This design was run with modified .lib files in place of the original ASAP7 PDK's. Gate delays, capacitances and power were changed (see the excerpt below), so these are not the results of the original ASAP7. The PDK's .lef, .gds and wire RC files are unchanged.

===== config.mk =====
export PLATFORM = asap7
export DESIGN_NAME = serial_byte_rx
export DESIGN_NICKNAME = d
export VERILOG_FILES = /design/src/rtl/serial_pkg.sv /design/src/rtl/rx_sync2.sv /design/src/rtl/serial_byte_rx.sv
export SDC_FILE = /design/constraint.sdc
export NUM_CORES = 1
export LEC_CHECK = 0
export ABC_CLOCK_PERIOD_IN_PS = 580
export BUFFER_PORTS_ARGS = -buffer_cell BUFx2_ASAP7_75t_R
export CAP_MARGIN = 20
export CORE_UTILIZATION = 55
export CORNER = TC
export CTS_BUF_LIST = BUFx4_ASAP7_75t_R BUFx8_ASAP7_75t_R
export CTS_CLUSTER_DIAMETER = 40
export DETAILED_ROUTE_END_ITERATION = 7
export GPL_TIMING_DRIVEN = 0
export PLACE_DENSITY = 0.76
export SLEW_MARGIN = 0
export SYNTH_ARGS = -nofsm -noshare
export SYNTH_HDL_FRONTEND = slang
export SYNTH_SLANG_ARGS = --single-unit
export TC_NLDM_LIB_FILES = /design/modified/asap7sc7p5t_AO_RVT_TT_nldm_211120.lib /design/modified/asap7sc7p5t_INVBUF_RVT_TT_nldm_220122.lib /design/modified/asap7sc7p5t_OA_RVT_TT_nldm_211120.lib /design/modified/asap7sc7p5t_SIMPLE_RVT_TT_nldm_211120.lib /design/modified/asap7sc7p5t_SEQ_RVT_TT_nldm_220123.lib

===== constraint.sdc =====
# times in ps, capacitances in fF
create_clock -name clk -period 580 [get_ports clk]
set_input_delay 87 -clock clk [delete_from_list [all_inputs] [get_ports clk]]
set_output_delay 87 -clock clk [all_outputs]
set_load 2 [all_outputs]

===== src/rtl/serial_pkg.sv =====
// ---------------------------------------------------------------------------
// serial_pkg
// Shared definitions for the board's serial byte receiver and transmitter:
// receiver state encoding, frame geometry, line idle level and the default
// bit period for 115200 baud on the 50 MHz system clock.
// No ports (package).
// ---------------------------------------------------------------------------
package serial_pkg;

  localparam int   DATA_BITS           = 8;
  localparam logic LINE_IDLE           = 1'b1;
  localparam int   CLKS_PER_BIT_115200 = 434;   // 50 MHz / 115200

  // PARITY exists in every build; it is only reachable when the receiver
  // is built with parity checking enabled.
  typedef enum logic [2:0] {
    IDLE      = 3'd0,
    START     = 3'd1,
    DATA      = 3'd2,
    PARITY    = 3'd3,
    STOP      = 3'd4,
    WAIT_IDLE = 3'd5
  } rx_state_t;

endpackage


===== src/rtl/rx_sync2.sv =====
// ---------------------------------------------------------------------------
// rx_sync2
// Two-flop synchronizer for a single asynchronous input (serial line, KEY
// buttons). Both flops reset to RESET_VAL so that no false edge is seen
// when reset is released.
// Ports:
//   clk  in   system clock
//   rst  in   synchronous, active-high reset
//   d    in   asynchronous input
//   q    out  synchronized input
// ---------------------------------------------------------------------------
module rx_sync2 #(
  parameter logic RESET_VAL = serial_pkg::LINE_IDLE
) (
  input  logic clk,
  input  logic rst,
  input  logic d,
  output logic q
);

  logic s1_q, s1_d;
  logic s2_q, s2_d;

  always_comb begin
    s1_d = d;
    s2_d = s1_q;
  end

  // NOTE: flops use non-blocking assignments so every register samples the
  // pre-edge value of its source; blocking here would collapse the chain.
  always_ff @(posedge clk) begin
    if (rst) begin
      s1_q <= RESET_VAL;
      s2_q <= RESET_VAL;
    end else begin
      s1_q <= s1_d;
      s2_q <= s2_d;
    end
  end

  assign q = s2_q;

endmodule


===== src/rtl/serial_byte_rx.sv =====
// ---------------------------------------------------------------------------
// serial_byte_rx
// Asynchronous serial receiver: idle-high line, 1 start bit, 8 data bits
// LSB first, 1 stop bit. Each received byte is offered on a one-entry
// valid/ready holding register. Framing errors and overruns are reported
// as single-cycle pulses.
//
// Build option: define SERIAL_RX_PARITY_EN to expect an even parity bit
// between the last data bit and the stop bit. A parity mismatch drops the
// byte and pulses frame_err once the stop bit has been sampled.
//
// Ports:
//   clk          in   system clock
//   rst          in   synchronous, active-high reset
//   rxd          in   asynchronous serial input, idle high
//   rx_data      out  received byte (stable while rx_valid and unconsumed)
//   rx_valid     out  rx_data holds an unconsumed byte
//   rx_ready     in   consumer takes rx_data this cycle when rx_valid=1
//   rx_busy      out  frame in progress (state != IDLE)
//   frame_err    out  1-cycle pulse: bad stop bit (or bad parity)
//   overrun_err  out  1-cycle pulse: completed byte dropped, register full
// ---------------------------------------------------------------------------
module serial_byte_rx
  import serial_pkg::*;
#(
  parameter int CLKS_PER_BIT = serial_pkg::CLKS_PER_BIT_115200,
  parameter int DATA_BITS    = serial_pkg::DATA_BITS
) (
  input  logic                 clk,
  input  logic                 rst,
  input  logic                 rxd,
  output logic [DATA_BITS-1:0] rx_data,
  output logic                 rx_valid,
  input  logic                 rx_ready,
  output logic                 rx_busy,
  output logic                 frame_err,
  output logic                 overrun_err
);

  if (CLKS_PER_BIT < 4) begin : g_bad_clks_per_bit
    $error("serial_byte_rx: CLKS_PER_BIT must be 4 or more");
  end
  if (DATA_BITS != 8) begin : g_bad_data_bits
    $error("serial_byte_rx: DATA_BITS is fixed at 8");
  end

  localparam int CNT_W = $clog2(CLKS_PER_BIT);
  localparam logic [CNT_W-1:0] CNT_HALF = CNT_W'(CLKS_PER_BIT / 2 - 1);
  localparam logic [CNT_W-1:0] CNT_LAST = CNT_W'(CLKS_PER_BIT - 1);

  logic rxs;

  rx_sync2 #(.RESET_VAL(LINE_IDLE)) u_sync (
    .clk (clk),
    .rst (rst),
    .d   (rxd),
    .q   (rxs)
  );

  rx_state_t            state_q, state_d;
  logic [CNT_W-1:0]     cnt_q, cnt_d;
  logic [2:0]           idx_q, idx_d;
  logic [DATA_BITS-1:0] shreg_q, shreg_d;
  logic [DATA_BITS-1:0] rx_data_q, rx_data_d;
  logic                 rx_valid_q, rx_valid_d;
  logic                 frame_err_q, frame_err_d;
  logic                 overrun_err_q, overrun_err_d;
`ifdef SERIAL_RX_PARITY_EN
  logic                 par_err_q, par_err_d;
`endif

  // Strobes from the frame FSM to the holding register, valid for one cycle
  // at the stop-bit sample.
  logic stop_ok;
  logic stop_bad;

  // ---------------- state register ----------------
  always_ff @(posedge clk) begin
    if (rst) begin
      state_q       <= IDLE;
      cnt_q         <= '0;
      idx_q         <= '0;
      shreg_q       <= '0;
      rx_data_q     <= '0;
      rx_valid_q    <= 1'b0;
      frame_err_q   <= 1'b0;
      overrun_err_q <= 1'b0;
`ifdef SERIAL_RX_PARITY_EN
      par_err_q     <= 1'b0;
`endif
    end else begin
      state_q       <= state_d;
      cnt_q         <= cnt_d;
      idx_q         <= idx_d;
      shreg_q       <= shreg_d;
      rx_data_q     <= rx_data_d;
      rx_valid_q    <= rx_valid_d;
      frame_err_q   <= frame_err_d;
      overrun_err_q <= overrun_err_d;
`ifdef SERIAL_RX_PARITY_EN
      par_err_q     <= par_err_d;
`endif
    end
  end

  // ---------------- next-state logic ----------------
  // NOTE: every signal assigned here gets a default first, so no path can
  // leave a value unassigned and infer a latch.
  always_comb begin
    state_d  = state_q;
    cnt_d    = cnt_q + CNT_W'(1);
    idx_d    = idx_q;
    shreg_d  = shreg_q;
    stop_ok  = 1'b0;
    stop_bad = 1'b0;
`ifdef SERIAL_RX_PARITY_EN
    par_err_d = par_err_q;
`endif

    unique case (state_q)
      IDLE: begin
        cnt_d = '0;
        if (rxs != LINE_IDLE) state_d = START;
      end

      START: begin
        // Mid-start-bit check rejects short glitches on the line.
        if (cnt_q == CNT_HALF) begin
          cnt_d = '0;
          if (rxs != LINE_IDLE) begin
            state_d = DATA;
            idx_d   = '0;
          end else begin
            state_d = IDLE;
          end
        end
      end

      DATA: begin
        if (cnt_q == CNT_LAST) begin
          cnt_d   = '0;
          shreg_d = {rxs, shreg_q[DATA_BITS-1:1]};   // LSB arrives first
          idx_d   = idx_q + 3'd1;
          if (idx_q == 3'd7) begin
`ifdef SERIAL_RX_PARITY_EN
            state_d = PARITY;
`else
            state_d = STOP;
`endif
          end
        end
      end

`ifdef SERIAL_RX_PARITY_EN
      PARITY: begin
        if (cnt_q == CNT_LAST) begin
          cnt_d     = '0;
          // Even parity: data bits plus parity bit carry an even count of 1s.
          par_err_d = ^{shreg_q, rxs};
          state_d   = STOP;
        end
      end
`endif

      STOP: begin
        if (cnt_q == CNT_LAST) begin
          cnt_d = '0;
          if (rxs == LINE_IDLE) begin
            stop_ok = 1'b1;
            state_d = IDLE;
          end else begin
            stop_bad = 1'b1;
            state_d  = WAIT_IDLE;
          end
        end
      end

      WAIT_IDLE: begin
        // A line held low (break) must return high before a new start bit
        // is accepted.
        cnt_d = '0;
        if (rxs == LINE_IDLE) state_d = IDLE;
      end

      default: begin
        cnt_d   = '0;
        state_d = IDLE;
      end
    endcase
  end

  // ---------------- output logic ----------------
  logic deliver;
  logic bad_frame;

  always_comb begin
`ifdef SERIAL_RX_PARITY_EN
    deliver   = stop_ok & ~par_err_q;
    bad_frame = stop_bad | (stop_ok & par_err_q);
`else
    deliver   = stop_ok;
    bad_frame = stop_bad;
`endif

    rx_data_d     = rx_data_q;
    rx_valid_d    = rx_valid_q;
    frame_err_d   = bad_frame;
    overrun_err_d = 1'b0;

    if (deliver) begin
      // A byte consumed in the same cycle frees the register for the new one.
      if (!rx_valid_q || rx_ready) begin
        rx_data_d  = shreg_q;
        rx_valid_d = 1'b1;
      end else begin
        overrun_err_d = 1'b1;
      end
    end else if (rx_valid_q && rx_ready) begin
      rx_valid_d = 1'b0;
    end

    rx_busy = (state_q != IDLE);
  end

  assign rx_data     = rx_data_q;
  assign rx_valid    = rx_valid_q;
  assign frame_err   = frame_err_q;
  assign overrun_err = overrun_err_q;

endmodule


===== asap7_excerpts/config.mk =====
# From asap7/config.mk (excerpt)
# A value set with ?= is a default, which the design's own settings replace.
export DONT_USE_CELLS          = *x1p*_ASAP7* *xp*_ASAP7*
export DONT_USE_CELLS          += SDF* ICG*
export IO_PLACER_H             ?= M4
export IO_PLACER_V             ?= M5
export PLACE_DENSITY ?= 0.60
export MIN_ROUTING_LAYER       ?= M2
export MIN_CLK_ROUTING_LAYER   ?= M4
export MAX_ROUTING_LAYER       ?= M7

===== asap7_excerpts/tech.lef =====
# From asap7/lef/asap7_tech_1x_201209.lef (excerpt)
LAYER M2
  TYPE ROUTING ;
  DIRECTION HORIZONTAL ;
  WIDTH 0.018 ;
  PITCH 0.045 0.036 ;
END M2
LAYER M3
  TYPE ROUTING ;
  DIRECTION VERTICAL ;
  PITCH 0.036 ;
  WIDTH 0.018 ;
END M3
LAYER M4
  TYPE ROUTING ;
  DIRECTION HORIZONTAL ;
  PITCH 0.048 ;
  WIDTH 0.024 ;
END M4
LAYER M5
  TYPE ROUTING ;
  DIRECTION VERTICAL ;
  PITCH 0.048 ;
  WIDTH 0.024 ;
END M5
LAYER M6
  TYPE ROUTING ;
  DIRECTION HORIZONTAL ;
  PITCH 0.064 ;
  WIDTH 0.032 ;
END M6
LAYER M7
  TYPE ROUTING ;
  DIRECTION VERTICAL ;
  PITCH 0.064 ;
  WIDTH 0.032 ;
  TYPE ROUTING ;
  DIRECTION VERTICAL ;
END M7
# From asap7/lef/asap7sc7p5t_28_R_1x_220121a.lef (excerpt)
SITE asap7sc7p5t
  CLASS CORE ;
  SIZE 0.054 BY 0.270 ;
END asap7sc7p5t

===== asap7_excerpts/setRC.tcl =====
# From asap7/setRC.tcl (excerpt)
# kohm/um and fF/um, for estimates until the routed wires are extracted.
set_layer_rc -layer M2 -resistance 4.62311E-02 -capacitance 1.84542E-01
set_layer_rc -layer M3 -resistance 3.63251E-02 -capacitance 1.53955E-01
set_layer_rc -layer M4 -resistance 2.03083E-02 -capacitance 1.89434E-01
set_layer_rc -layer M5 -resistance 1.93005E-02 -capacitance 1.71593E-01
set_layer_rc -layer M6 -resistance 1.18619E-02 -capacitance 1.76146E-01
set_layer_rc -layer M7 -resistance 1.25311E-02 -capacitance 1.47030E-01
set_wire_rc -signal -resistance 3.23151E-02 -capacitance 1.73323E-01
set_wire_rc -clock -resistance 5.13971E-02 -capacitance 1.44549E-01

===== asap7_excerpts/modified/cells.lib =====
/* Modified .lib (not the original ASAP7 values) */
/* Excerpt of the modified library that the flow read. Cells: for some kinds of gate, the type with
   the most instances after synthesis of run 1. It also covers part of the worst setup path after
   synthesis of run 1. Some of that path's arcs have their delay table, with only the index points
   near the path's slews and loads. Of an arc's conditions, only those that set its delay on the
   path are kept. The other tables are samples, cut to their first index points. All files have the
   units and conditions of the first. Other cells, attributes and tables are omitted. */
/* /design/modified/asap7sc7p5t_AO_RVT_TT_nldm_211120.lib (modified) */
library (asap7sc7p5t_AO_RVT_TT_nldm_211120) {
  delay_model : table_lookup;
  capacitive_load_unit (1,ff);
  leakage_power_unit : "1pW";
  time_unit : "1ps";
  voltage_unit : "1V";
  input_threshold_pct_fall : 50;
  input_threshold_pct_rise : 50;
  nom_voltage : 0.7;
  output_threshold_pct_fall : 50;
  output_threshold_pct_rise : 50;
  slew_lower_threshold_pct_fall : 10;
  slew_lower_threshold_pct_rise : 10;
  slew_upper_threshold_pct_fall : 90;
  slew_upper_threshold_pct_rise : 90;
  lu_table_template (delay_template_7x7_x1) {
    variable_1 : input_net_transition;
    variable_2 : total_output_net_capacitance;
  }
  cell (AO21x1_ASAP7_75t_R) {
    area : 0.08748;
    leakage_power () {
      value : 124.973;
    }
    pin (Y) {
      direction : output;
      function : "(A1 * A2) + (B)";
      max_capacitance : 46.08;
      timing () {
        related_pin : "A1";
        timing_sense : positive_unate;
        timing_type : combinational;
        cell_rise (delay_template_7x7_x1) {
          index_1 ("5, 10");
          index_2 ("0.72, 1.44, 2.88");
          values ( \
            "30.4596, 36.438, 47.3015", \
            "32.4835, 38.4591, 49.3125" \
          );
        }
      }
    }
    pin (A1) {
      direction : input;
      capacitance : 0.706152;
    }
    pin (A2) {
      direction : input;
      capacitance : 0.723925;
    }
    pin (B) {
      direction : input;
      capacitance : 0.724836;
    }
  }
}
/* /design/modified/asap7sc7p5t_INVBUF_RVT_TT_nldm_220122.lib (modified) */
library (asap7sc7p5t_INVBUF_RVT_TT_nldm_211120) {
  lu_table_template (delay_template_7x7_x1) {
    variable_1 : input_net_transition;
    variable_2 : total_output_net_capacitance;
  }
  cell (BUFx2_ASAP7_75t_R) {
    area : 0.0729;
    leakage_power () {
      value : 162.347;
    }
    pin (Y) {
      direction : output;
      function : "A";
      max_capacitance : 92.16;
    }
    pin (A) {
      direction : input;
      capacitance : 0.641135;
    }
  }
  cell (BUFx6f_ASAP7_75t_R) {
    area : 0.1458;
    pin (Y) {
      direction : output;
      function : "A";
      max_capacitance : 184.32;
      timing () {
        related_pin : "A";
        timing_sense : positive_unate;
        timing_type : combinational;
        cell_fall (delay_template_7x7_x1) {
          index_1 ("10, 20, 40, 80");
          index_2 ("5.76, 11.52");
          values ( \
            "22.9266, 27.2591", \
            "27.0007, 31.3337", \
            "34.0426, 38.5261", \
            "43.8303, 48.5009" \
          );
        }
      }
    }
    pin (A) {
      direction : input;
      capacitance : 1.44344;
    }
  }
  cell (INVx1_ASAP7_75t_R) {
    area : 0.04374;
    leakage_power () {
      value : 42.4618;
    }
    pin (Y) {
      direction : output;
      function : "!A";
      max_capacitance : 46.08;
      timing () {
        related_pin : "A";
        timing_sense : negative_unate;
        timing_type : combinational;
        cell_rise (delay_template_7x7_x1) {
          index_1 ("5, 10");
          index_2 ("0.72, 1.44");
          values ( \
            "11.5349, 16.4349", \
            "14.5279, 19.3986" \
          );
        }
      }
    }
    pin (A) {
      direction : input;
      capacitance : 0.644725;
    }
  }
}
/* /design/modified/asap7sc7p5t_OA_RVT_TT_nldm_211120.lib (modified) */
library (asap7sc7p5t_OA_RVT_TT_nldm_211120) {
  lu_table_template (delay_template_7x7_x1) {
    variable_1 : input_net_transition;
    variable_2 : total_output_net_capacitance;
  }
  power_lut_template (power_template_7x7_x1) {
    variable_1 : input_transition_time;
    variable_2 : total_output_net_capacitance;
  }
  cell (OA211x2_ASAP7_75t_R) {
    area : 0.11664;
    leakage_power () {
      value : 114.081;
    }
    pin (Y) {
      direction : output;
      function : "(A1 * B * C) + (A2 * B * C)";
      max_capacitance : 92.16;
      timing () {
        related_pin : "B";
        timing_sense : positive_unate;
        timing_type : combinational;
        when : "(A1 * !A2 * C)";
        cell_rise (delay_template_7x7_x1) {
          index_1 ("10, 20, 40");
          index_2 ("1.44, 2.88, 5.76");
          values ( \
            "40.8314, 46.8373, 56.8748", \
            "44.2995, 50.3025, 60.3301", \
            "51.149, 57.0414, 67.1262" \
          );
        }
      }
      internal_power () {
        related_pin : "C";
        when : "(!A1 * A2 * B)";
        rise_power (power_template_7x7_x1) {
          index_1 ("5, 10, 20");
          index_2 ("1.44, 2.88, 5.76");
          values ( \
            "0.195223, 0.201635, 0.209828", \
            "0.193178, 0.199735, 0.208491", \
            "0.191722, 0.197776, 0.206005" \
          );
        }
      }
    }
    pin (A1) {
      direction : input;
      capacitance : 0.551544;
    }
    pin (A2) {
      direction : input;
      capacitance : 0.584106;
    }
    pin (B) {
      direction : input;
      capacitance : 0.445008;
    }
    pin (C) {
      direction : input;
      capacitance : 0.457033;
    }
  }
}
/* /design/modified/asap7sc7p5t_SIMPLE_RVT_TT_nldm_211120.lib (modified) */
library (asap7sc7p5t_SIMPLE_RVT_TT_nldm_211120) {
  lu_table_template (delay_template_7x7_x1) {
    variable_1 : input_net_transition;
    variable_2 : total_output_net_capacitance;
  }
  power_lut_template (power_template_7x7_x1) {
    variable_1 : input_transition_time;
    variable_2 : total_output_net_capacitance;
  }
  cell (AND3x1_ASAP7_75t_R) {
    area : 0.08748;
    leakage_power () {
      value : 124.942;
    }
    pin (Y) {
      direction : output;
      function : "(A * B * C)";
      max_capacitance : 46.08;
      timing () {
        related_pin : "A";
        timing_sense : positive_unate;
        timing_type : combinational;
        cell_rise (delay_template_7x7_x1) {
          index_1 ("5, 10, 20");
          index_2 ("0.72, 1.44, 2.88");
          values ( \
            "41.6161, 48.8026, 61.093", \
            "44.0781, 51.3545, 63.5037", \
            "49.5237, 56.5909, 68.8598" \
          );
        }
      }
    }
    pin (A) {
      direction : input;
      capacitance : 0.524882;
    }
    pin (B) {
      direction : input;
      capacitance : 0.492183;
    }
    pin (C) {
      direction : input;
      capacitance : 0.491538;
    }
  }
  cell (NAND2x1_ASAP7_75t_R) {
    area : 0.08748;
    leakage_power () {
      value : 62.9525;
    }
    pin (Y) {
      direction : output;
      function : "(!A) + (!B)";
      max_capacitance : 46.08;
      timing () {
        related_pin : "B";
        timing_sense : negative_unate;
        timing_type : combinational;
        cell_rise (delay_template_7x7_x1) {
          index_1 ("10, 20");
          index_2 ("0.72, 1.44");
          values ( \
            "11.3814, 14.7488", \
            "14.9054, 18.7935" \
          );
        }
      }
      internal_power () {
        related_pin : "B";
        rise_power (power_template_7x7_x1) {
          index_1 ("5, 10, 20");
          index_2 ("0.72, 1.44, 2.88");
          values ( \
            "0.261758, 0.272171, 0.280604", \
            "0.25146, 0.259619, 0.269055", \
            "0.241273, 0.247481, 0.256883" \
          );
        }
      }
    }
    pin (A) {
      direction : input;
      capacitance : 1.31694;
    }
    pin (B) {
      direction : input;
      capacitance : 1.31714;
    }
  }
  cell (NOR2x1_ASAP7_75t_R) {
    area : 0.08748;
    leakage_power () {
      value : 54.9821;
    }
    pin (Y) {
      direction : output;
      function : "(!A * !B)";
      max_capacitance : 46.08;
      timing () {
        related_pin : "A";
        timing_sense : negative_unate;
        timing_type : combinational;
        cell_rise (delay_template_7x7_x1) {
          index_1 ("5, 10");
          index_2 ("0.72, 1.44, 2.88");
          values ( \
            "9.97086, 12.985, 18.923", \
            "11.5862, 14.6242, 20.593" \
          );
        }
      }
    }
    pin (A) {
      direction : input;
      capacitance : 1.07146;
    }
    pin (B) {
      direction : input;
      capacitance : 1.08838;
    }
  }
  cell (OR2x2_ASAP7_75t_R) {
    area : 0.08748;
    pin (Y) {
      direction : output;
      function : "(A) + (B)";
      max_capacitance : 92.16;
      timing () {
        related_pin : "B";
        timing_sense : positive_unate;
        timing_type : combinational;
        cell_fall (delay_template_7x7_x1) {
          index_1 ("40, 80");
          index_2 ("1.44, 2.88, 5.76");
          values ( \
            "51.5625, 56.9499, 65.8287", \
            "64.5653, 70.1933, 79.3524" \
          );
        }
      }
    }
    pin (A) {
      direction : input;
      capacitance : 0.506717;
    }
    pin (B) {
      direction : input;
      capacitance : 0.520764;
    }
  }
  cell (OR3x1_ASAP7_75t_R) {
    area : 0.08748;
    leakage_power () {
      value : 72.1141;
    }
    pin (Y) {
      direction : output;
      function : "(A) + (B) + (C)";
      max_capacitance : 46.08;
    }
    pin (A) {
      direction : input;
      capacitance : 0.591509;
    }
    pin (B) {
      direction : input;
      capacitance : 0.553062;
    }
    pin (C) {
      direction : input;
      capacitance : 0.553348;
    }
  }
  cell (XNOR2x2_ASAP7_75t_R) {
    area : 0.16038;
    leakage_power () {
      value : 170.307;
    }
    pin (Y) {
      direction : output;
      function : "(A * B) + (!A * !B)";
      max_capacitance : 92.16;
      timing () {
        related_pin : "A";
        timing_sense : positive_unate;
        timing_type : combinational;
        when : "B";
        cell_rise (delay_template_7x7_x1) {
          index_1 ("5, 10");
          index_2 ("1.44, 2.88, 5.76");
          values ( \
            "31.7286, 37.0833, 46.2789", \
            "33.4015, 38.7555, 47.953" \
          );
        }
      }
    }
    pin (A) {
      direction : input;
      capacitance : 0.972655;
    }
    pin (B) {
      direction : input;
      capacitance : 0.940348;
    }
  }
}
/* /design/modified/asap7sc7p5t_SEQ_RVT_TT_nldm_220123.lib (modified) */
library (asap7sc7p5t_SEQ_RVT_TT_nldm_220123) {
  lu_table_template (delay_template_7x7) {
    variable_1 : input_net_transition;
    variable_2 : total_output_net_capacitance;
  }
  power_lut_template (passive_power_template_7x1) {
    variable_1 : input_transition_time;
  }
  cell (DFFHQNx1_ASAP7_75t_R) {
    area : 0.2916;
    leakage_power () {
      value : 142.437;
    }
    pin (QN) {
      direction : output;
      function : "IQN";
      max_capacitance : 46.08;
      timing () {
        related_pin : "CLK";
        timing_sense : non_unate;
        timing_type : rising_edge;
        cell_fall (delay_template_7x7) {
          index_1 ("5, 10");
          index_2 ("5.76, 11.52");
          values ( \
            "89.9277, 115.924", \
            "92.1183, 118.108" \
          );
        }
      }
    }
    pin (CLK) {
      direction : input;
      capacitance : 0.441504;
      internal_power () {
        when : "(!D * !QN)";
        fall_power (passive_power_template_7x1) {
          index_1 ("5, 10");
          values ( \
            "0.665651, 0.66167" \
          );
        }
      }
    }
    pin (D) {
      direction : input;
      capacitance : 0.519704;
    }
    ff (IQN,IQNN) {
      clocked_on : "CLK";
      next_state : "!D";
    }
  }
}

# results with the modified .lib
# Cells and area after synthesis of run 1, for the excerpt's cell types
synth_cell_usage:
  columns: ["cell", "count", "total_area_um2"]
  rows:
  - ["INVx1", 37, 1.618]
  - ["DFFHQNx1", 36, 10.498]
  - ["NAND2x1", 23, 2.012]
  - ["OA211x2", 17, 1.983]
  - ["OR3x1", 14, 1.225]
  - ["AND3x1", 11, 0.962]
  - ["OR2x2", 8, 0.700]
  - ["NOR2x1", 5, 0.437]
  - ["AO21x1", 3, 0.262]
  - ["BUFx2", 3, 0.219]
  - ["XNOR2x2", 1, 0.160]
  - ["BUFx6f", 1, 0.146]
  - ["types not in the excerpt (22)", 41, 5.380]
  - ["all cells", 200, 25.602]

# Slew, load and delay along the worst setup path after synthesis of run 1
# OpenSTA, ideal clock, no wires.
synth_path_start:
  kind: "register to register"
  launch_clk_at_ps: 0.0
synth_path_arcs:
  columns: ["cell", "arc", "edges", "input_transition_ps", "load_fF", "cell_delay_ps", "t_out_ps"]
  rows:
  - ["DFFHQNx1", "CLK -> QN", "rise -> fall", 0.0, 5.78, 87.8, 87.8]
  - ["OR2x2", "B -> Y", "fall -> fall", 67.1, 0.51, 56.8, 144.6]
  - ["OR5x1", "E -> Y", "fall -> fall", 15.8, 1.02, 76.7, 221.3]
  - ["OR5x1", "D -> Y", "fall -> fall", 29.4, 1.44, 83.8, 305.1]
  - ["BUFx6f", "A -> Y", "fall -> fall", 34.2, 10.71, 35.8, 340.9]
  - ["BUFx12f", "A -> Y", "fall -> fall", 20.1, 7.31, 25.6, 366.5]
  - ["NAND2x1", "B -> Y", "fall -> rise", 11.1, 0.45, 10.5, 377.0]
  - ["OA211x2", "B -> Y", "rise -> rise", 19.9, 0.52, 40.4, 417.4]
synth_capture:
  arrival_time_ps: 417.4
  t_required_ps: 553.7
  path_slack_ps: 136.2

# results with the modified .lib
==> results of run 1 <==
## cells by family after synthesis
logic type      after synthesis
buf+inv                      45
xor+xnor                      2
compound gates               34
simple gates                 83
flops                        36
## cell type report
type / instances / area [um2]
inverter: 38 / 1.677
multi-input combinational: 119 / 12.63
buffer: 7 / 0.8019
timing repair buffer: 15 / 1.094
sequential: 36 / 10.50
fill: 250 / 14.78
tap: 48 / 1.400
clock buffer: 7 / 0.8602
## cell usage in the layout (no fill, tap or decap), types with 2 or more instances in the layout
cell / synthesis / final
BUFx8: 0 / 2
NAND2x1: 23 / 23
OA211x2: 17 / 17
BUFx2: 3 / 18
NOR2x1: 5 / 5
OA21x2: 2 / 2
OR5x1: 4 / 4
OAI21x1: 2 / 2
OR2x2: 8 / 8
AOI21x1: 2 / 2
INVx1: 37 / 37
AO21x1: 3 / 3
AO31x2: 2 / 2
AND4x1: 4 / 4
AOI211x1: 2 / 2
AND3x1: 11 / 11
OR4x1: 3 / 3
OR3x1: 14 / 14
BUFx4: 0 / 5
DFFHQNx1: 36 / 36
AND2x2: 6 / 6
BUFx3: 2 / 2
## sequential cells by signal (all words and copies together), names as in the netlist
signal and count:
idx_q 3, shreg_q 8, state_q 3, rx_valid 1, rx_data 8, cnt_q 9, u_sync.q 1, u_sync.s1_q 1
frame_err 1, overrun_err 1
## metal layers
| layer | up-vias | global-route usage, % | share of wire, % |
|---|---|---|---|
| M4 | 11 | 2.555 | 7.7 |
| M2 | 923 | 14.09 | 39 |
| M6 | 0 | 0 | 0 |
| M3 | 79 | 14.02 | 51 |
| M7 | - | 0 | 0 |
| M1 | 716 | - | - |
| M5 | 0 | 2.506 | 2.5 |
## stage by stage
step	worst slack, ps	total power (W)	area, um2	hold slack, ps	utilization (%)
2_1_floorplan	136.2	0.0001322	25.60	59.71	-
3_3_place_gp	120.3	0.0001359	28.10	61.26	64.23
3_5_place_dp	114.3	0.0001369	28.10	60.73	64.23
4_1_cts	109.5	0.0001845	28.96	53.80	66.20
5_1_grt	92.33	0.0001888	28.96	51.81	66.20
6_report	102.2	0.0001844	28.96	55.03	66.20
## Yosys cell counts (4+ instances only)
master,number
INVx1,37
DFFHQNx1,36
NAND2x1,23
OA211x2,17
OR3x1,14
AND3x1,11
OR2x2,8
AND2x2,6
NOR2x1,5
AND4x1,4
OR5x1,4
## worst min-delay path by stage
stage | slack (ps) | depth (start not counted) | startpoint | end
2_1_floorplan | 60 | 1 | u_sync.s1_q | u_sync.q
3_3_place_gp | 61 | 1 | u_sync.s1_q | u_sync.q
3_5_place_dp | 61 | 1 | u_sync.s1_q | u_sync.q
4_1_cts | 54 | 2 | rxd | u_sync.s1_q
5_1_grt | 52 | 2 | rxd | u_sync.s1_q
6_report | 55 | 2 | rxd | u_sync.s1_q
## power by group through the flow
stage | clock [W] | sequential [W] | combinational, W
floorplan | 0 | 0.0000990 | 0.0000331
global placement | 0 | 0.0000995 | 0.0000364
detailed placement | 0 | 0.0000998 | 0.0000370
CTS | 0.0000510 | 0.0000961 | 0.0000374
global route | 0.0000534 | 0.0000966 | 0.0000388
finish | 0.0000505 | 0.0000962 | 0.0000377
==> flow_summary.html, run 1 <==
<table>
<tr><th>Metric</th><th>Value</th></tr>
<tr><th colspan="2">Clock tree</th></tr>
<tr><td>Hold buffer count at cts</td><td>0</td></tr>
<tr><td>Clock transition time at the flip-flop clock pins of the worst setup and hold paths</td><td>about 23 ps</td></tr>
<tr><td>TritonCTS clock tree</td><td>done</td></tr>
<tr><td>Clock buffer depth</td><td>2</td></tr>
<tr><td>Setup Buffers After CTS</td><td>0</td></tr>
<tr><td>CTS sink count</td><td>36</td></tr>
<tr><td>CTS H-Tree Depth</td><td>2</td></tr>
<tr><td>Skew-Pair Late Insertion Delay</td><td>64 ps</td></tr>
<tr><td>CTS buffer count</td><td>5</td></tr>
<tr><td>Cell chosen for the clock root</td><td>BUFx4</td></tr>
<tr><td>Number of gates resized after CTS</td><td>0</td></tr>
<tr><th colspan="2">Place</th></tr>
<tr><td>Port Buffers</td><td>15</td></tr>
<tr><td>Final weighted congestion of routability-driven global placement</td><td>0.4802</td></tr>
<tr><td>Cell count after placement</td><td>263</td></tr>
<tr><td>Final HPWL DP</td><td>299.5 um</td></tr>
<tr><th colspan="2">Logic synthesis</th></tr>
<tr><td>Combinational family with the most area after synthesis</td><td>simple AND/OR/NAND/NOR gates</td></tr>
<tr><td>Adder and majority gate portion of the synthesized area</td><td>0%</td></tr>
<tr><td>Gate count of the mapped netlist</td><td>200</td></tr>
<tr><td>Warnings, synthesis</td><td>1</td></tr>
<tr><td>Compound-gate portion of the synthesized area</td><td>16.74%</td></tr>
<tr><td>Number of flip-flops and latches in the synthesized netlist</td><td>36</td></tr>
<tr><td>Number of unique standard cell types used by synthesis</td><td>34</td></tr>
<tr><td>Net count of the mapped netlist</td><td>204</td></tr>
<tr><td>Sequential area share after synthesis</td><td>41.00%</td></tr>
<tr><td>Fraction of post-synthesis cell area in the top cell type by area</td><td>41.00%</td></tr>
<tr><td>Combined area of all synthesized cells</td><td>between 20 and 30 um2</td></tr>
<tr><td>Async set or reset register ratio after synthesis</td><td>0%</td></tr>
<tr><td>Mapped Avg Cell Area</td><td>0.1280 um2</td></tr>
<tr><td>Xor and xnor area share after synthesis</td><td>1.253%</td></tr>
<tr><td>Top flip-flop cell by instance count after synthesis</td><td>DFFHQNx1</td></tr>
<tr><td>Leading area contributor after synthesis</td><td>DFFHQNx1</td></tr>
<tr><td>Cell types with the largest area share after synthesis</td><td>DFFHQNx1 (41%), NAND2x1 (7.9%), OA211x2 (7.7%)</td></tr>
<tr><td>Post-synthesis share of cell area spent on and, or, nand and nor gates</td><td>31.32%</td></tr>
<tr><th colspan="2">Route</th></tr>
<tr><td>M4 wire length</td><td>31 um</td></tr>
<tr><td>M2 WL</td><td>156 um</td></tr>
<tr><td>First drt pass iteration count</td><td>2</td></tr>
<tr><td>Via count</td><td>1729</td></tr>
<tr><td>DR vias/cell</td><td>6.404</td></tr>
<tr><td>Final wirelength</td><td>approximately 400 um</td></tr>
<tr><td>Total DRC errors in the routed layout</td><td>0</td></tr>
<tr><td>WL per Instance</td><td>roughly 1.5 um</td></tr>
<tr><td>ANT nets after route</td><td>0</td></tr>
<tr><td>Detailed router's first-iteration violation count</td><td>16</td></tr>
<tr><td>Routed wire length on M3</td><td>just over 200 um</td></tr>
<tr><th colspan="2">Pwr</th></tr>
<tr><td>Sequential Power Share</td><td>52.2%</td></tr>
<tr><td>Ratio of total power to cell area</td><td>6369 nW/um2</td></tr>
<tr><td>Pint</td><td>0.0001367 W</td></tr>
<tr><td>Psw</td><td>0.00004773 W</td></tr>
<tr><td>Clock group share of total power</td><td>27.4%</td></tr>
<tr><td>Leakage power</td><td>23.08 nW</td></tr>
<tr><td>VDD IR-drop max</td><td>0.001392 V</td></tr>
<tr><td>Logic pwr share</td><td>20.4%</td></tr>
<tr><td>Switching share of power</td><td>about 26%</td></tr>
<tr><th colspan="2">Die</th></tr>
<tr><td>Total die area</td><td>77.83 um2</td></tr>
<tr><td>Core region area</td><td>around 44 um2</td></tr>
<tr><td>Height of the chip</td><td>8.822 um</td></tr>
<tr><td>X dimension of the die</td><td>about 9 um</td></tr>
<tr><td>Count of boundary I/O pins</td><td>16</td></tr>
<tr><td>Starting density of the core</td><td>58.53%</td></tr>
<tr><td>Row count</td><td>24</td></tr>
<tr><th colspan="2">STA</th></tr>
<tr><td>Final hold violations</td><td>0</td></tr>
<tr><td>Final setup violation count</td><td>0</td></tr>
<tr><td>RSZ-0062 raised after global routing</td><td>false</td></tr>
<tr><td>Final-report max-slew violation count</td><td>0</td></tr>
<tr><td>Share of the cycle needed by the critical path after routing</td><td>82.38%</td></tr>
<tr><td>Post-route setup TNS</td><td>0 ps</td></tr>
<tr><td>Setup Skew</td><td>3.319 ps</td></tr>
<tr><td>Max-Slew Margin vs Limit</td><td>61.89%</td></tr>
<tr><td>Post-route minimum period</td><td>roughly 480 ps</td></tr>
<tr><td>Fmax</td><td>2093 MHz</td></tr>
<tr><td>Worst Tran Pin Value</td><td>approximately 120 ps</td></tr>
<tr><th colspan="2">Critical path</th></tr>
<tr><td>Maximum fanout encountered on the critical timing path</td><td>9</td></tr>
<tr><td>Capturing point of the worst reg2reg path</td><td>cnt_q[5]</td></tr>
<tr><td>Required @ worst endpoint</td><td>627 ps</td></tr>
<tr><td>Category of the worst setup path capture point</td><td>register</td></tr>
<tr><td>Startpoint of the worst-slack reg-to-reg timing path</td><td>state_q[2]</td></tr>
<tr><td>Setup slack, reg-to-reg</td><td>102 ps</td></tr>
<tr><td>Critical Path Max Stage Delay</td><td>104 ps</td></tr>
<tr><td>Number of buffers and inverters on the critical path</td><td>1</td></tr>
<tr><td>Largest delay share family, worst path</td><td>simple AND/OR/NAND/NOR gates</td></tr>
<tr><td>Number of cells on the critical path</td><td>5</td></tr>
<tr><td>CP Capture Point</td><td>cnt_q[5]</td></tr>
<tr><td>Standard cell with the maximum stage delay on the critical path</td><td>DFFHQNx1</td></tr>
<tr><td>R2R cell count</td><td>5</td></tr>
<tr><td>Data arrival time of the critical path</td><td>524 ps</td></tr>
<tr><td>Critical path start-end classification</td><td>reg -&gt; reg</td></tr>
<tr><td>Crit start category</td><td>register</td></tr>
<tr><td>Cell Chain, Critical Path</td><td>INVx1, OR3x1, AO22x1, AOI21x1, AND3x1</td></tr>
<tr><td>Crit path launch</td><td>state_q[2]</td></tr>
<tr><th colspan="2">Global routing</th></tr>
<tr><td>Via count of the first global-routing pass</td><td>1571</td></tr>
<tr><td>Wire length of the first global-routing pass</td><td>677 um</td></tr>
<tr><td>Largest net degree at the start of global routing</td><td>11</td></tr>
<tr><td>Global route total overflow</td><td>0</td></tr>
<tr><td>Combined global-route utilization of all metal layers</td><td>6.843%</td></tr>
<tr><th colspan="2">Finish</th></tr>
<tr><td>Ant diodes</td><td>0</td></tr>
<tr><td>Final #Nets</td><td>226</td></tr>
<tr><td>Post-layout instance count excluding filler cells</td><td>270</td></tr>
<tr><td>Area growth from synthesis to layout</td><td>13.10%</td></tr>
<tr><td>Share of cells above drive strength 1</td><td>32.43%</td></tr>
<tr><th colspan="2">Run</th></tr>
<tr><td>Max-cap violations</td><td>0</td></tr>
<tr><th colspan="2">Outcome</th></tr>
<tr><td>Outcome</td><td>finished clean</td></tr>
<tr><th colspan="2">Hold path</th></tr>
<tr><td>Type of the worst min-delay path</td><td>in -&gt; reg</td></tr>
</table>
Power figures use the tool's default switching activity.
==> run 2, diff against run 1 <==
--- a/config.mk
+++ b/config.mk
@@ -5,7 +5,8 @@
 export SDC_FILE = /design/constraint.sdc
 export NUM_CORES = 1
 export LEC_CHECK = 0
-export ABC_CLOCK_PERIOD_IN_PS = 580
+export ABC_AREA = 1
+export ABC_CLOCK_PERIOD_IN_PS = 430
 export BUFFER_PORTS_ARGS = -buffer_cell BUFx2_ASAP7_75t_R
 export CAP_MARGIN = 20
 export CORE_UTILIZATION = 55
@@ -14,7 +15,7 @@
 export CTS_CLUSTER_DIAMETER = 40
 export DETAILED_ROUTE_END_ITERATION = 7
 export GPL_TIMING_DRIVEN = 0
-export PLACE_DENSITY = 0.76
+export PLACE_DENSITY = 0.78
 export SLEW_MARGIN = 0
 export SYNTH_ARGS = -nofsm -noshare
 export SYNTH_HDL_FRONTEND = slang
==> constraint.sdc (replaced) <==
# times in ps, capacitances in fF
create_clock -name clk -period 430 [get_ports clk]
set_input_delay 64.5 -clock clk [delete_from_list [all_inputs] [get_ports clk]]
set_output_delay 64.5 -clock clk [all_outputs]
set_load 2 [all_outputs]
# results with the modified .lib
==> run 2 against run 1 <==
  * Synthesized cell count rose by 13%
  * First-iteration DRC count did not move
  * Register-to-register slack got worse by 58 ps
  * Sequential share of layout area fell by 5.1 points
==> flow_summary.html, run 2 <==
<table>
<tr><th>Metric</th><th>Value</th></tr>
<tr><th colspan="2">Outcome</th></tr>
<tr><td>Outcome</td><td>finished clean (unchanged)</td></tr>
<tr><th colspan="2">Global routing</th></tr>
<tr><td>Combined global-route utilization of all metal layers</td><td>6.561% (was 6.843%)</td></tr>
<tr><td>Via count of the first global-routing pass</td><td>1634 (was 1571)</td></tr>
<tr><td>Global route total overflow</td><td>0 (unchanged)</td></tr>
<tr><td>Most heavily used metal layer in global routing</td><td>M2 (unchanged)</td></tr>
<tr><td>Wire length of the first global-routing pass</td><td>729 um (was 677 um)</td></tr>
<tr><td>M3 usage</td><td>12.48% (was 14.02%)</td></tr>
<tr><td>Grt M4 use</td><td>2.515% (was 2.555%)</td></tr>
<tr><td>M2 global-route usage</td><td>14.60% (was 14.09%)</td></tr>
<tr><td>Largest net degree at the start of global routing</td><td>13 (was 11)</td></tr>
<tr><th colspan="2">Pwr</th></tr>
<tr><td>Logic pwr share</td><td>36.4% (was 20.4%)</td></tr>
<tr><td>Psw</td><td>0.0001161 W (was 0.00004773 W)</td></tr>
<tr><td>Switching share of power</td><td>38.94% (was 25.88%)</td></tr>
<tr><td>Clock group share of total power</td><td>20.2% (was 27.4%)</td></tr>
<tr><td>Total chip power</td><td>0.0002982 W (was 0.0001844 W)</td></tr>
<tr><td>Ratio of total power to cell area</td><td>8839 nW/um2 (was 6369 nW/um2)</td></tr>
<tr><td>Sequential Power Share</td><td>43.5% (was 52.2%)</td></tr>
<tr><td>Leakage power</td><td>20.84 nW (was 23.08 nW)</td></tr>
<tr><td>Pint</td><td>0.0001821 W (was 0.0001367 W)</td></tr>
<tr><td>VDD IR-drop max</td><td>0.002490 V (was 0.001392 V)</td></tr>
<tr><th colspan="2">Finish</th></tr>
<tr><td>Share of cells above drive strength 1</td><td>22.89% (was 32.43%)</td></tr>
<tr><td>Fraction of the core area covered by cells at the end of the flow</td><td>62.56% (was 66.20%)</td></tr>
<tr><td>Most frequent cells in the layout</td><td>NOR2x1 (51), NOR3x1 (36), DFFHQNx1 (36) (was INVx1 (37), DFFHQNx1 (36), NAND2x1 (23))</td></tr>
<tr><td>Area growth from synthesis to layout</td><td>11.20% (was 13.10%)</td></tr>
<tr><td>Final #Nets</td><td>252 (was 226)</td></tr>
<tr><td># fillers</td><td>310 (was 250)</td></tr>
<tr><td>Ant diodes</td><td>0 (unchanged)</td></tr>
<tr><td>Largest register FFs</td><td>9 (unchanged)</td></tr>
<tr><td>Largest reg by FF count</td><td>cnt_q (unchanged)</td></tr>
<tr><td>Area of the multi-input gates</td><td>17.39 um2 (was 12.63 um2)</td></tr>
<tr><td>Area taken by flip-flops and latches</td><td>10.50 um2 (unchanged)</td></tr>
<tr><td>Final design instance area without fill</td><td>33.74 um2 (was 28.96 um2)</td></tr>
<tr><td>Commonest non-fill, non-tap cell in the layout</td><td>NOR2x1 (was INVx1)</td></tr>
<tr><th colspan="2">Logic synthesis</th></tr>
<tr><td>Net count of the mapped netlist</td><td>230 (was 204)</td></tr>
<tr><td>Gate count of the mapped netlist</td><td>226 (was 200)</td></tr>
<tr><td>Async set or reset register ratio after synthesis</td><td>0% (unchanged)</td></tr>
<tr><td>Mapped Avg Cell Area</td><td>0.1343 um2 (was 0.1280 um2)</td></tr>
<tr><td>Leading area contributor after synthesis</td><td>DFFHQNx1 (unchanged)</td></tr>
<tr><td>Fraction of post-synthesis cell area in the top cell type by area</td><td>34.60% (was 41.00%)</td></tr>
<tr><td>Most numerous cell types in the synthesized netlist</td><td>NOR2x1 (51), DFFHQNx1 (36), NOR3x1 (36) (was INVx1 (37), DFFHQNx1 (36), NAND2x1 (23))</td></tr>
<tr><td>Cell types with the largest area share after synthesis</td><td>DFFHQNx1 (35%), NOR3x1 (19%), NOR2x1 (15%) (was DFFHQNx1 (41%), NAND2x1 (7.9%), OA211x2 (7.7%))</td></tr>
<tr><td>Warnings, synthesis</td><td>1 (unchanged)</td></tr>
<tr><td>Combined area of all synthesized cells</td><td>30.34 um2 (was 25.60 um2)</td></tr>
<tr><td>Top flip-flop cell by instance count after synthesis</td><td>DFFHQNx1 (unchanged)</td></tr>
<tr><td>Number of unique standard cell types used by synthesis</td><td>24 (was 34)</td></tr>
<tr><td>Sequential area share after synthesis</td><td>34.60% (was 41.00%)</td></tr>
<tr><td>Number of flip-flops and latches in the synthesized netlist</td><td>36 (unchanged)</td></tr>
<tr><td>Most frequently used cell type in the post-synthesis netlist</td><td>NOR2x1 (was INVx1)</td></tr>
<tr><th colspan="2">Clock tree</th></tr>
<tr><td>CTS H-Tree Depth</td><td>2 (unchanged)</td></tr>
<tr><td>TritonCTS clock tree</td><td>done (unchanged)</td></tr>
<tr><td>Cell chosen for the clock root</td><td>BUFx4 (unchanged)</td></tr>
<tr><td>Skew-Pair Late Insertion Delay</td><td>66 ps (was 64 ps)</td></tr>
<tr><td>CTS buffer count</td><td>5 (unchanged)</td></tr>
<tr><td>Clock buffer depth</td><td>2 (unchanged)</td></tr>
<tr><td>Hold buffer count at cts</td><td>0 (unchanged)</td></tr>
<tr><td>Setup Buffers After CTS</td><td>0 (unchanged)</td></tr>
<tr><td>CTS sink count</td><td>36 (unchanged)</td></tr>
<tr><td>Clock transition time at the flip-flop clock pins of the worst setup and hold paths</td><td>27 ps (was 23 ps)</td></tr>
<tr><td>Number of gates resized after CTS</td><td>0 (unchanged)</td></tr>
<tr><th colspan="2">Critical path</th></tr>
<tr><td>Required @ worst endpoint</td><td>483 ps (was 627 ps)</td></tr>
<tr><td>Critical Path Max Stage Delay</td><td>114 ps (was 104 ps)</td></tr>
<tr><td>Crit start category</td><td>register (unchanged)</td></tr>
<tr><td>Setup slack, reg-to-reg</td><td>44 ps (was 102 ps)</td></tr>
<tr><td>Startpoint of the worst-slack reg-to-reg timing path</td><td>state_q[2] (unchanged)</td></tr>
<tr><td>Critical path start-end classification</td><td>reg -&gt; reg (unchanged)</td></tr>
<tr><td>Category of the worst setup path capture point</td><td>register (unchanged)</td></tr>
<tr><td>Data arrival time of the critical path</td><td>439 ps (was 524 ps)</td></tr>
<tr><td>Crit path launch</td><td>state_q[2] (unchanged)</td></tr>
<tr><td>Number of cells on the critical path</td><td>7 (was 5)</td></tr>
<tr><td>Number of buffers and inverters on the critical path</td><td>2 (was 1)</td></tr>
<tr><td>Largest delay share family, worst path</td><td>simple AND/OR/NAND/NOR gates (unchanged)</td></tr>
<tr><td>R2R cell count</td><td>7 (was 5)</td></tr>
<tr><td>CP Capture Point</td><td>state_q[0] (was cnt_q[5])</td></tr>
<tr><td>Maximum fanout encountered on the critical timing path</td><td>10 (was 9)</td></tr>
<tr><td>Capturing point of the worst reg2reg path</td><td>state_q[0] (was cnt_q[5])</td></tr>
<tr><td>Cell Chain, Critical Path</td><td>INVx6, OR3x1, NOR2x2, NOR2x2, INVx5, NOR3x1, NOR2x2 (was INVx1, OR3x1, AO22x1, AOI21x1, AND3x1)</td></tr>
<tr><td>Most common cell on crit path</td><td>NOR2x2</td></tr>
<tr><td>Standard cell with the maximum stage delay on the critical path</td><td>DFFHQNx1 (unchanged)</td></tr>
<tr><th colspan="2">Route</th></tr>
<tr><td>First drt pass iteration count</td><td>3 (was 2)</td></tr>
<tr><td>Detailed router's first-iteration violation count</td><td>16 (unchanged)</td></tr>
<tr><td>Total DRC errors in the routed layout</td><td>0 (unchanged)</td></tr>
<tr><td>Final wirelength</td><td>423 um (was 403 um)</td></tr>
<tr><td>WL per Instance</td><td>1.396 um (was 1.493 um)</td></tr>
<tr><td>Via count</td><td>1656 (was 1729)</td></tr>
<tr><td>DR vias/cell</td><td>5.465 (was 6.404)</td></tr>
<tr><td>ANT nets after route</td><td>0 (unchanged)</td></tr>
<tr><th colspan="2">STA</th></tr>
<tr><td>RSZ-0062 raised after global routing</td><td>false (unchanged)</td></tr>
<tr><td>Max-Slew Margin vs Limit</td><td>54.41% (was 61.89%)</td></tr>
<tr><td>Fmax</td><td>2593 MHz (was 2093 MHz)</td></tr>
<tr><td>Final hold violations</td><td>0 (unchanged)</td></tr>
<tr><td>Worst hold slack</td><td>15.69 ps (was 55.03 ps)</td></tr>
<tr><td>Final-report max-slew violation count</td><td>0 (unchanged)</td></tr>
<tr><td>Final setup violation count</td><td>0 (unchanged)</td></tr>
<tr><td>Setup Skew</td><td>4.472 ps (was 3.319 ps)</td></tr>
<tr><td>Post-route setup TNS</td><td>0 ps (unchanged)</td></tr>
<tr><td>Share of the cycle needed by the critical path after routing</td><td>89.68% (was 82.38%)</td></tr>
<tr><td>Worst Tran Pin Value</td><td>145.9 ps (was 121.9 ps)</td></tr>
<tr><td>Post-route minimum period</td><td>385.6 ps (was 477.8 ps)</td></tr>
<tr><th colspan="2">Run</th></tr>
<tr><td>Max-cap violations</td><td>0 (unchanged)</td></tr>
<tr><th colspan="2">Die</th></tr>
<tr><td>Starting density of the core</td><td>56.26% (was 58.53%)</td></tr>
<tr><td>Core region area</td><td>53.93 um2 (was 43.74 um2)</td></tr>
<tr><td>Count of boundary I/O pins</td><td>16 (unchanged)</td></tr>
<tr><td>Total die area</td><td>88.87 um2 (was 77.83 um2)</td></tr>
<tr><td>Row count</td><td>27 (was 24)</td></tr>
<tr><td>X dimension of the die</td><td>9.427 um (was 8.822 um)</td></tr>
<tr><td>Height of the chip</td><td>9.427 um (was 8.822 um)</td></tr>
<tr><th colspan="2">Place</th></tr>
<tr><td>Final HPWL DP</td><td>314.4 um (was 299.5 um)</td></tr>
<tr><td>Cell Area, Placed</td><td>33.01 um2 (was 28.10 um2)</td></tr>
<tr><td>Port Buffers</td><td>15 (unchanged)</td></tr>
<tr><td>Final weighted congestion of routability-driven global placement</td><td>0.5011 (was 0.4802)</td></tr>
<tr><th colspan="2">Hold path</th></tr>
<tr><td>Hold Startpoint</td><td>rxd (unchanged)</td></tr>
<tr><td>Type of the worst min-delay path</td><td>in -&gt; reg (unchanged)</td></tr>
</table>
[run 2: how the worst min path moves through the flow]
stage                        endpoint  slack, ps  cells past startpoint
after floorplan              u_sync.q         60                      1
after global placement       u_sync.q         60                      1
after detailed placement     u_sync.q         60                      1
after CTS                 u_sync.s1_q         16                      3
after global routing      u_sync.s1_q         13                      3
final                     u_sync.s1_q         16                      3
[run 2: layout make-up]
cell class,instances,area share [%]
multi-input combinational,146,51.56
buffer,6,1.599
clock inverter,3,0.6482
timing repair buffer,15,3.241
inverter,38,5.661
tap,54,4.667
clock buffer,5,1.513
sequential,36,31.11
[run 2: cell families after synthesis]
family	Yosys count	synth area share, %
simple gates	122	48.10
buf+inv	44	8.073
flops	36	34.60
compound gates	18	6.055
xor+xnor	6	3.172
[run 2: stage by stage]
| stage | setup slack [ps] | instances |
|---|---|---|
| global route | 33.82 | 303 |
| CTS | 44.72 | 303 |
| global placement | 43.19 | 295 |
| detailed placement | 41.42 | 295 |
| finish | 44.39 | 303 |
| floorplan | 60.46 | 226 |
[run 2: worst min-delay path, delay by kind of cell]
kind / cells / cell delay [ps]
buffers and inverters: 2 / 29
AND/OR/NAND/NOR: 1 / 9
[run 2: power groups by stage]
stage | Clock (W) | Sequential [W] | Combinational, W
after detailed placement | 0 | 0.000135 | 0.000109
after global placement | 0 | 0.000135 | 0.000108
final | 0.0000601 | 0.000130 | 0.000108
after floorplan | 0 | 0.000134 | 0.0000988
after global routing | 0.0000646 | 0.000130 | 0.000112
after CTS | 0.0000610 | 0.000130 | 0.000109
[run 2: routing by layer]
| layer | vias up | wire length, um |
|---|---|---|
| M1 | 740 | - |
| M2 | 865 | 187 |
| M3 | 39 | 203 |
| M4 | 12 | 19 |
| M5 | 0 | 12 |
| M6 | 0 | 0 |
| M7 | - | 0 |
==> run 3, diff against run 2 <==
--- a/config.mk
+++ b/config.mk
@@ -6,8 +6,8 @@
 export NUM_CORES = 1
 export LEC_CHECK = 0
 export ABC_AREA = 1
-export ABC_CLOCK_PERIOD_IN_PS = 430
-export BUFFER_PORTS_ARGS = -buffer_cell BUFx2_ASAP7_75t_R
+export ABC_CLOCK_PERIOD_IN_PS = 405
+export BUFFER_PORTS_ARGS = -buffer_cell BUFx4_ASAP7_75t_R
 export CAP_MARGIN = 20
 export CORE_UTILIZATION = 55
 export CORNER = TC
@@ -15,7 +15,7 @@
 export CTS_CLUSTER_DIAMETER = 40
 export DETAILED_ROUTE_END_ITERATION = 7
 export GPL_TIMING_DRIVEN = 0
-export PLACE_DENSITY = 0.78
+export PLACE_DENSITY = 0.75
 export SLEW_MARGIN = 0
 export SYNTH_ARGS = -nofsm -noshare
 export SYNTH_HDL_FRONTEND = slang
==> constraint.sdc (replaced) <==
# times in ps, capacitances in fF
create_clock -name clk -period 405 [get_ports clk]
set_input_delay 60.75 -clock clk [delete_from_list [all_inputs] [get_ports clk]]
set_output_delay 60.75 -clock clk [all_outputs]
set_load 2 [all_outputs]
# results with the modified .lib
==> run 3 against run 2 <==
  * Flip-flop and latch count unchanged
  * Clock power increased by 19%
  * Via count increased by 4.2%
  * First-iteration DRC count decreased by 56%
  * Largest cell class unchanged
  * Sequential share of layout area decreased by 0.50 points
  * Global-route usage decreased by 0.17 points
  * Critical path depth unchanged
  * Combinational power increased by 8%
  * Design area increased by 1.6%
  * Setup slack got worse by 22 ps
  * Die area unchanged
  * Utilization increased by 1.0 points
==> flow_summary.html, run 3 (synthesis gave the netlist of run 2 again) <==
<table>
<tr><th>Metric</th><th>Value</th></tr>
<tr><th colspan="2">Outcome</th></tr>
<tr><td>Outcome</td><td>finished clean (unchanged)</td></tr>
<tr><th colspan="2">Clock tree</th></tr>
<tr><td>CTS H-Tree Depth</td><td>2 (unchanged)</td></tr>
<tr><td>Skew-Pair Late Insertion Delay</td><td>65 ps (was 66 ps)</td></tr>
<tr><td>TritonCTS clock tree</td><td>done (unchanged)</td></tr>
<tr><td>CTS sink count</td><td>36 (unchanged)</td></tr>
<tr><td>Clock buffer depth</td><td>2 (unchanged)</td></tr>
<tr><td>Clock transition time at the flip-flop clock pins of the worst setup and hold paths</td><td>26 ps (was 27 ps)</td></tr>
<tr><td>Number of gates resized after CTS</td><td>0 (unchanged)</td></tr>
<tr><td>Cell chosen for the clock root</td><td>BUFx4 (unchanged)</td></tr>
<tr><td>Hold buffer count at cts</td><td>0 (unchanged)</td></tr>
<tr><td>Setup Buffers After CTS</td><td>0 (unchanged)</td></tr>
<tr><td>CTS buffer count</td><td>5 (unchanged)</td></tr>
<tr><th colspan="2">Critical path</th></tr>
<tr><td>Setup slack, reg-to-reg</td><td>22 ps (was 44 ps)</td></tr>
<tr><td>Category of the worst setup path capture point</td><td>register (unchanged)</td></tr>
<tr><td>Capturing point of the worst reg2reg path</td><td>state_q[0] (unchanged)</td></tr>
<tr><td>Required @ worst endpoint</td><td>457 ps (was 483 ps)</td></tr>
<tr><td>Data arrival time of the critical path</td><td>435 ps (was 439 ps)</td></tr>
<tr><td>R2R cell count</td><td>7 (unchanged)</td></tr>
<tr><td>Crit path launch</td><td>state_q[2] (unchanged)</td></tr>
<tr><td>Critical path start-end classification</td><td>reg -&gt; reg (unchanged)</td></tr>
<tr><td>Crit start category</td><td>register (unchanged)</td></tr>
<tr><td>CP Capture Point</td><td>state_q[0] (unchanged)</td></tr>
<tr><td>Maximum fanout encountered on the critical timing path</td><td>10 (unchanged)</td></tr>
<tr><td>Startpoint of the worst-slack reg-to-reg timing path</td><td>state_q[2] (unchanged)</td></tr>
<tr><th colspan="2">STA</th></tr>
<tr><td>Final setup violation count</td><td>0 (unchanged)</td></tr>
<tr><td>Final hold violations</td><td>0 (unchanged)</td></tr>
<tr><td>Share of the cycle needed by the critical path after routing</td><td>94.47% (was 89.68%)</td></tr>
<tr><td>Worst Tran Pin Value</td><td>146.4 ps (was 145.9 ps)</td></tr>
<tr><td>Post-route setup TNS</td><td>0 ps (unchanged)</td></tr>
<tr><td>Setup Skew</td><td>3.934 ps (was 4.472 ps)</td></tr>
<tr><td>Max-Slew Margin vs Limit</td><td>54.24% (was 54.41%)</td></tr>
<tr><td>Fmax</td><td>2614 MHz (was 2593 MHz)</td></tr>
<tr><td>Final-report max-slew violation count</td><td>0 (unchanged)</td></tr>
<tr><td>Post-route minimum period</td><td>382.6 ps (was 385.6 ps)</td></tr>
<tr><td>RSZ-0062 raised after global routing</td><td>false (unchanged)</td></tr>
<tr><th colspan="2">Global routing</th></tr>
<tr><td>Combined global-route utilization of all metal layers</td><td>6.395% (was 6.561%)</td></tr>
<tr><td>Via count of the first global-routing pass</td><td>1686 (was 1634)</td></tr>
<tr><td>Largest net degree at the start of global routing</td><td>13 (unchanged)</td></tr>
<tr><td>Global route total overflow</td><td>0 (unchanged)</td></tr>
<tr><td>Wire length of the first global-routing pass</td><td>727 um (was 729 um)</td></tr>
<tr><th colspan="2">Die</th></tr>
<tr><td>Count of boundary I/O pins</td><td>16 (unchanged)</td></tr>
<tr><td>Row count</td><td>27 (unchanged)</td></tr>
<tr><td>Starting density of the core</td><td>56.26% (unchanged)</td></tr>
<tr><td>Core region area</td><td>53.93 um2 (unchanged)</td></tr>
<tr><td>Height of the chip</td><td>9.427 um (unchanged)</td></tr>
<tr><td>X dimension of the die</td><td>9.427 um (unchanged)</td></tr>
<tr><td>Total die area</td><td>88.87 um2 (unchanged)</td></tr>
<tr><th colspan="2">Finish</th></tr>
<tr><td>Commonest non-fill, non-tap cell in the layout</td><td>NOR2x1 (unchanged)</td></tr>
<tr><td>Area taken by flip-flops and latches</td><td>10.50 um2 (unchanged)</td></tr>
<tr><td>Most frequent cells in the layout</td><td>NOR2x1 (51), NOR3x1 (36), DFFHQNx1 (36) (unchanged)</td></tr>
<tr><td>Final #Nets</td><td>252 (unchanged)</td></tr>
<tr><td>Area of the multi-input gates</td><td>17.39 um2 (unchanged)</td></tr>
<tr><td># fillers</td><td>319 (was 310)</td></tr>
<tr><td>Area growth from synthesis to layout</td><td>13.02% (was 11.20%)</td></tr>
<tr><td>Share of cells above drive strength 1</td><td>22.89% (unchanged)</td></tr>
<tr><td>Final design instance area without fill</td><td>34.29 um2 (was 33.74 um2)</td></tr>
<tr><td>Largest register FFs</td><td>9 (unchanged)</td></tr>
<tr><td>Ant diodes</td><td>0 (unchanged)</td></tr>
<tr><td>Largest reg by FF count</td><td>cnt_q (unchanged)</td></tr>
<tr><th colspan="2">Place</th></tr>
<tr><td>Port Buffers</td><td>15 (unchanged)</td></tr>
<tr><td>Cell Area, Placed</td><td>33.45 um2 (was 33.01 um2)</td></tr>
<tr><td>Final HPWL DP</td><td>302.1 um (was 314.4 um)</td></tr>
<tr><td>Final weighted congestion of routability-driven global placement</td><td>0.5053 (was 0.5011)</td></tr>
<tr><th colspan="2">Pwr</th></tr>
<tr><td>Pint</td><td>0.0002027 W (was 0.0001821 W)</td></tr>
<tr><td>Psw</td><td>0.0001229 W (was 0.0001161 W)</td></tr>
<tr><td>Sequential Power Share</td><td>42.3% (was 43.5%)</td></tr>
<tr><td>Switching share of power</td><td>37.74% (was 38.94%)</td></tr>
<tr><td>VDD IR-drop max</td><td>0.002583 V (was 0.002490 V)</td></tr>
<tr><td>Ratio of total power to cell area</td><td>9496 nW/um2 (was 8839 nW/um2)</td></tr>
<tr><td>Leakage power</td><td>22.62 nW (was 20.84 nW)</td></tr>
<tr><td>Logic pwr share</td><td>35.8% (was 36.4%)</td></tr>
<tr><td>Clock group share of total power</td><td>21.9% (was 20.2%)</td></tr>
<tr><th colspan="2">Route</th></tr>
<tr><td>Final wirelength</td><td>417 um (was 423 um)</td></tr>
<tr><td>Detailed router's first-iteration violation count</td><td>7 (was 16)</td></tr>
<tr><td>ANT nets after route</td><td>0 (unchanged)</td></tr>
<tr><td>M4 wire length</td><td>21 um (was 19 um)</td></tr>
<tr><td>Routed wire length on M3</td><td>198 um (was 203 um)</td></tr>
<tr><td>DR vias/cell</td><td>5.693 (was 5.465)</td></tr>
<tr><td>Total DRC errors in the routed layout</td><td>0 (unchanged)</td></tr>
<tr><td>M2 WL</td><td>185 um (was 187 um)</td></tr>
<tr><td>Via count</td><td>1725 (was 1656)</td></tr>
<tr><td>WL per Instance</td><td>1.376 um (was 1.396 um)</td></tr>
<tr><td>First drt pass iteration count</td><td>2 (was 3)</td></tr>
<tr><th colspan="2">Hold path</th></tr>
<tr><td>Type of the worst min-delay path</td><td>in -&gt; reg (unchanged)</td></tr>
<tr><td>Number of instances on the worst hold path</td><td>3 (unchanged)</td></tr>
<tr><th colspan="2">Run</th></tr>
<tr><td>Max-cap violations</td><td>0 (unchanged)</td></tr>
</table>
## run 3: critical path, stage by stage (launching register included)
cell and delay (ps):
DFFHQNx1 113, INVx6 39, OR3x1 73, NOR2x2 29, NOR2x2 45, INVx5 30, NOR3x1 24, NOR2x2 14
## run 3: through the flow
step	setup slack (ps)	power (W)	hold slack (ps)	utilization (%)	std cells
floorplan	35.46	0.0002475	59.71	-	226
global placement	16.91	0.0002597	60.88	62.02	295
detailed placement	17.49	0.0002600	61.01	62.02	295
CTS	21.60	0.0003272	23.33	63.58	303
global route	11.80	0.0003349	22.22	63.58	303
finish	22.38	0.0003256	23.40	63.58	303
## run 3: worst min-delay path by stage
stage,from,end
2_1_floorplan,u_sync.s1_q,u_sync.q
3_3_place_gp,u_sync.s1_q,u_sync.q
3_5_place_dp,u_sync.s1_q,u_sync.q
4_1_cts,rxd,u_sync.s1_q
5_1_grt,rxd,u_sync.s1_q
6_report,rxd,u_sync.s1_q
## run 3: layout make-up
cell class	instances	area share [%]
multi-input combinational	146	50.72
sequential	36	30.61
inverter	38	5.570
tap	54	4.592
timing repair buffer	15	4.464
clock buffer	6	1.998
buffer	6	1.573
clock inverter	2	0.4677
## run 3: metal layers
metal	part of all wire [%]	track usage, %	vias to the layer above
M1	-	-	740
M2	44	15.05	931
M3	47	12.02	40
M4	5.0	2.003	14
M5	2.9	2.045	0
M6	0	0	0
M7	0	0	-
## run 3: power groups by stage
| stage | clock network [W] | registers (W) | logic (W) |
|---|---|---|---|
| after floorplan | 0 | 0.000143 | 0.000105 |
| final | 0.0000714 | 0.000138 | 0.000117 |
| after global routing | 0.0000755 | 0.000138 | 0.000121 |
| after detailed placement | 0 | 0.000143 | 0.000117 |
| after global placement | 0 | 0.000143 | 0.000117 |
| after CTS | 0.0000723 | 0.000138 | 0.000117 |
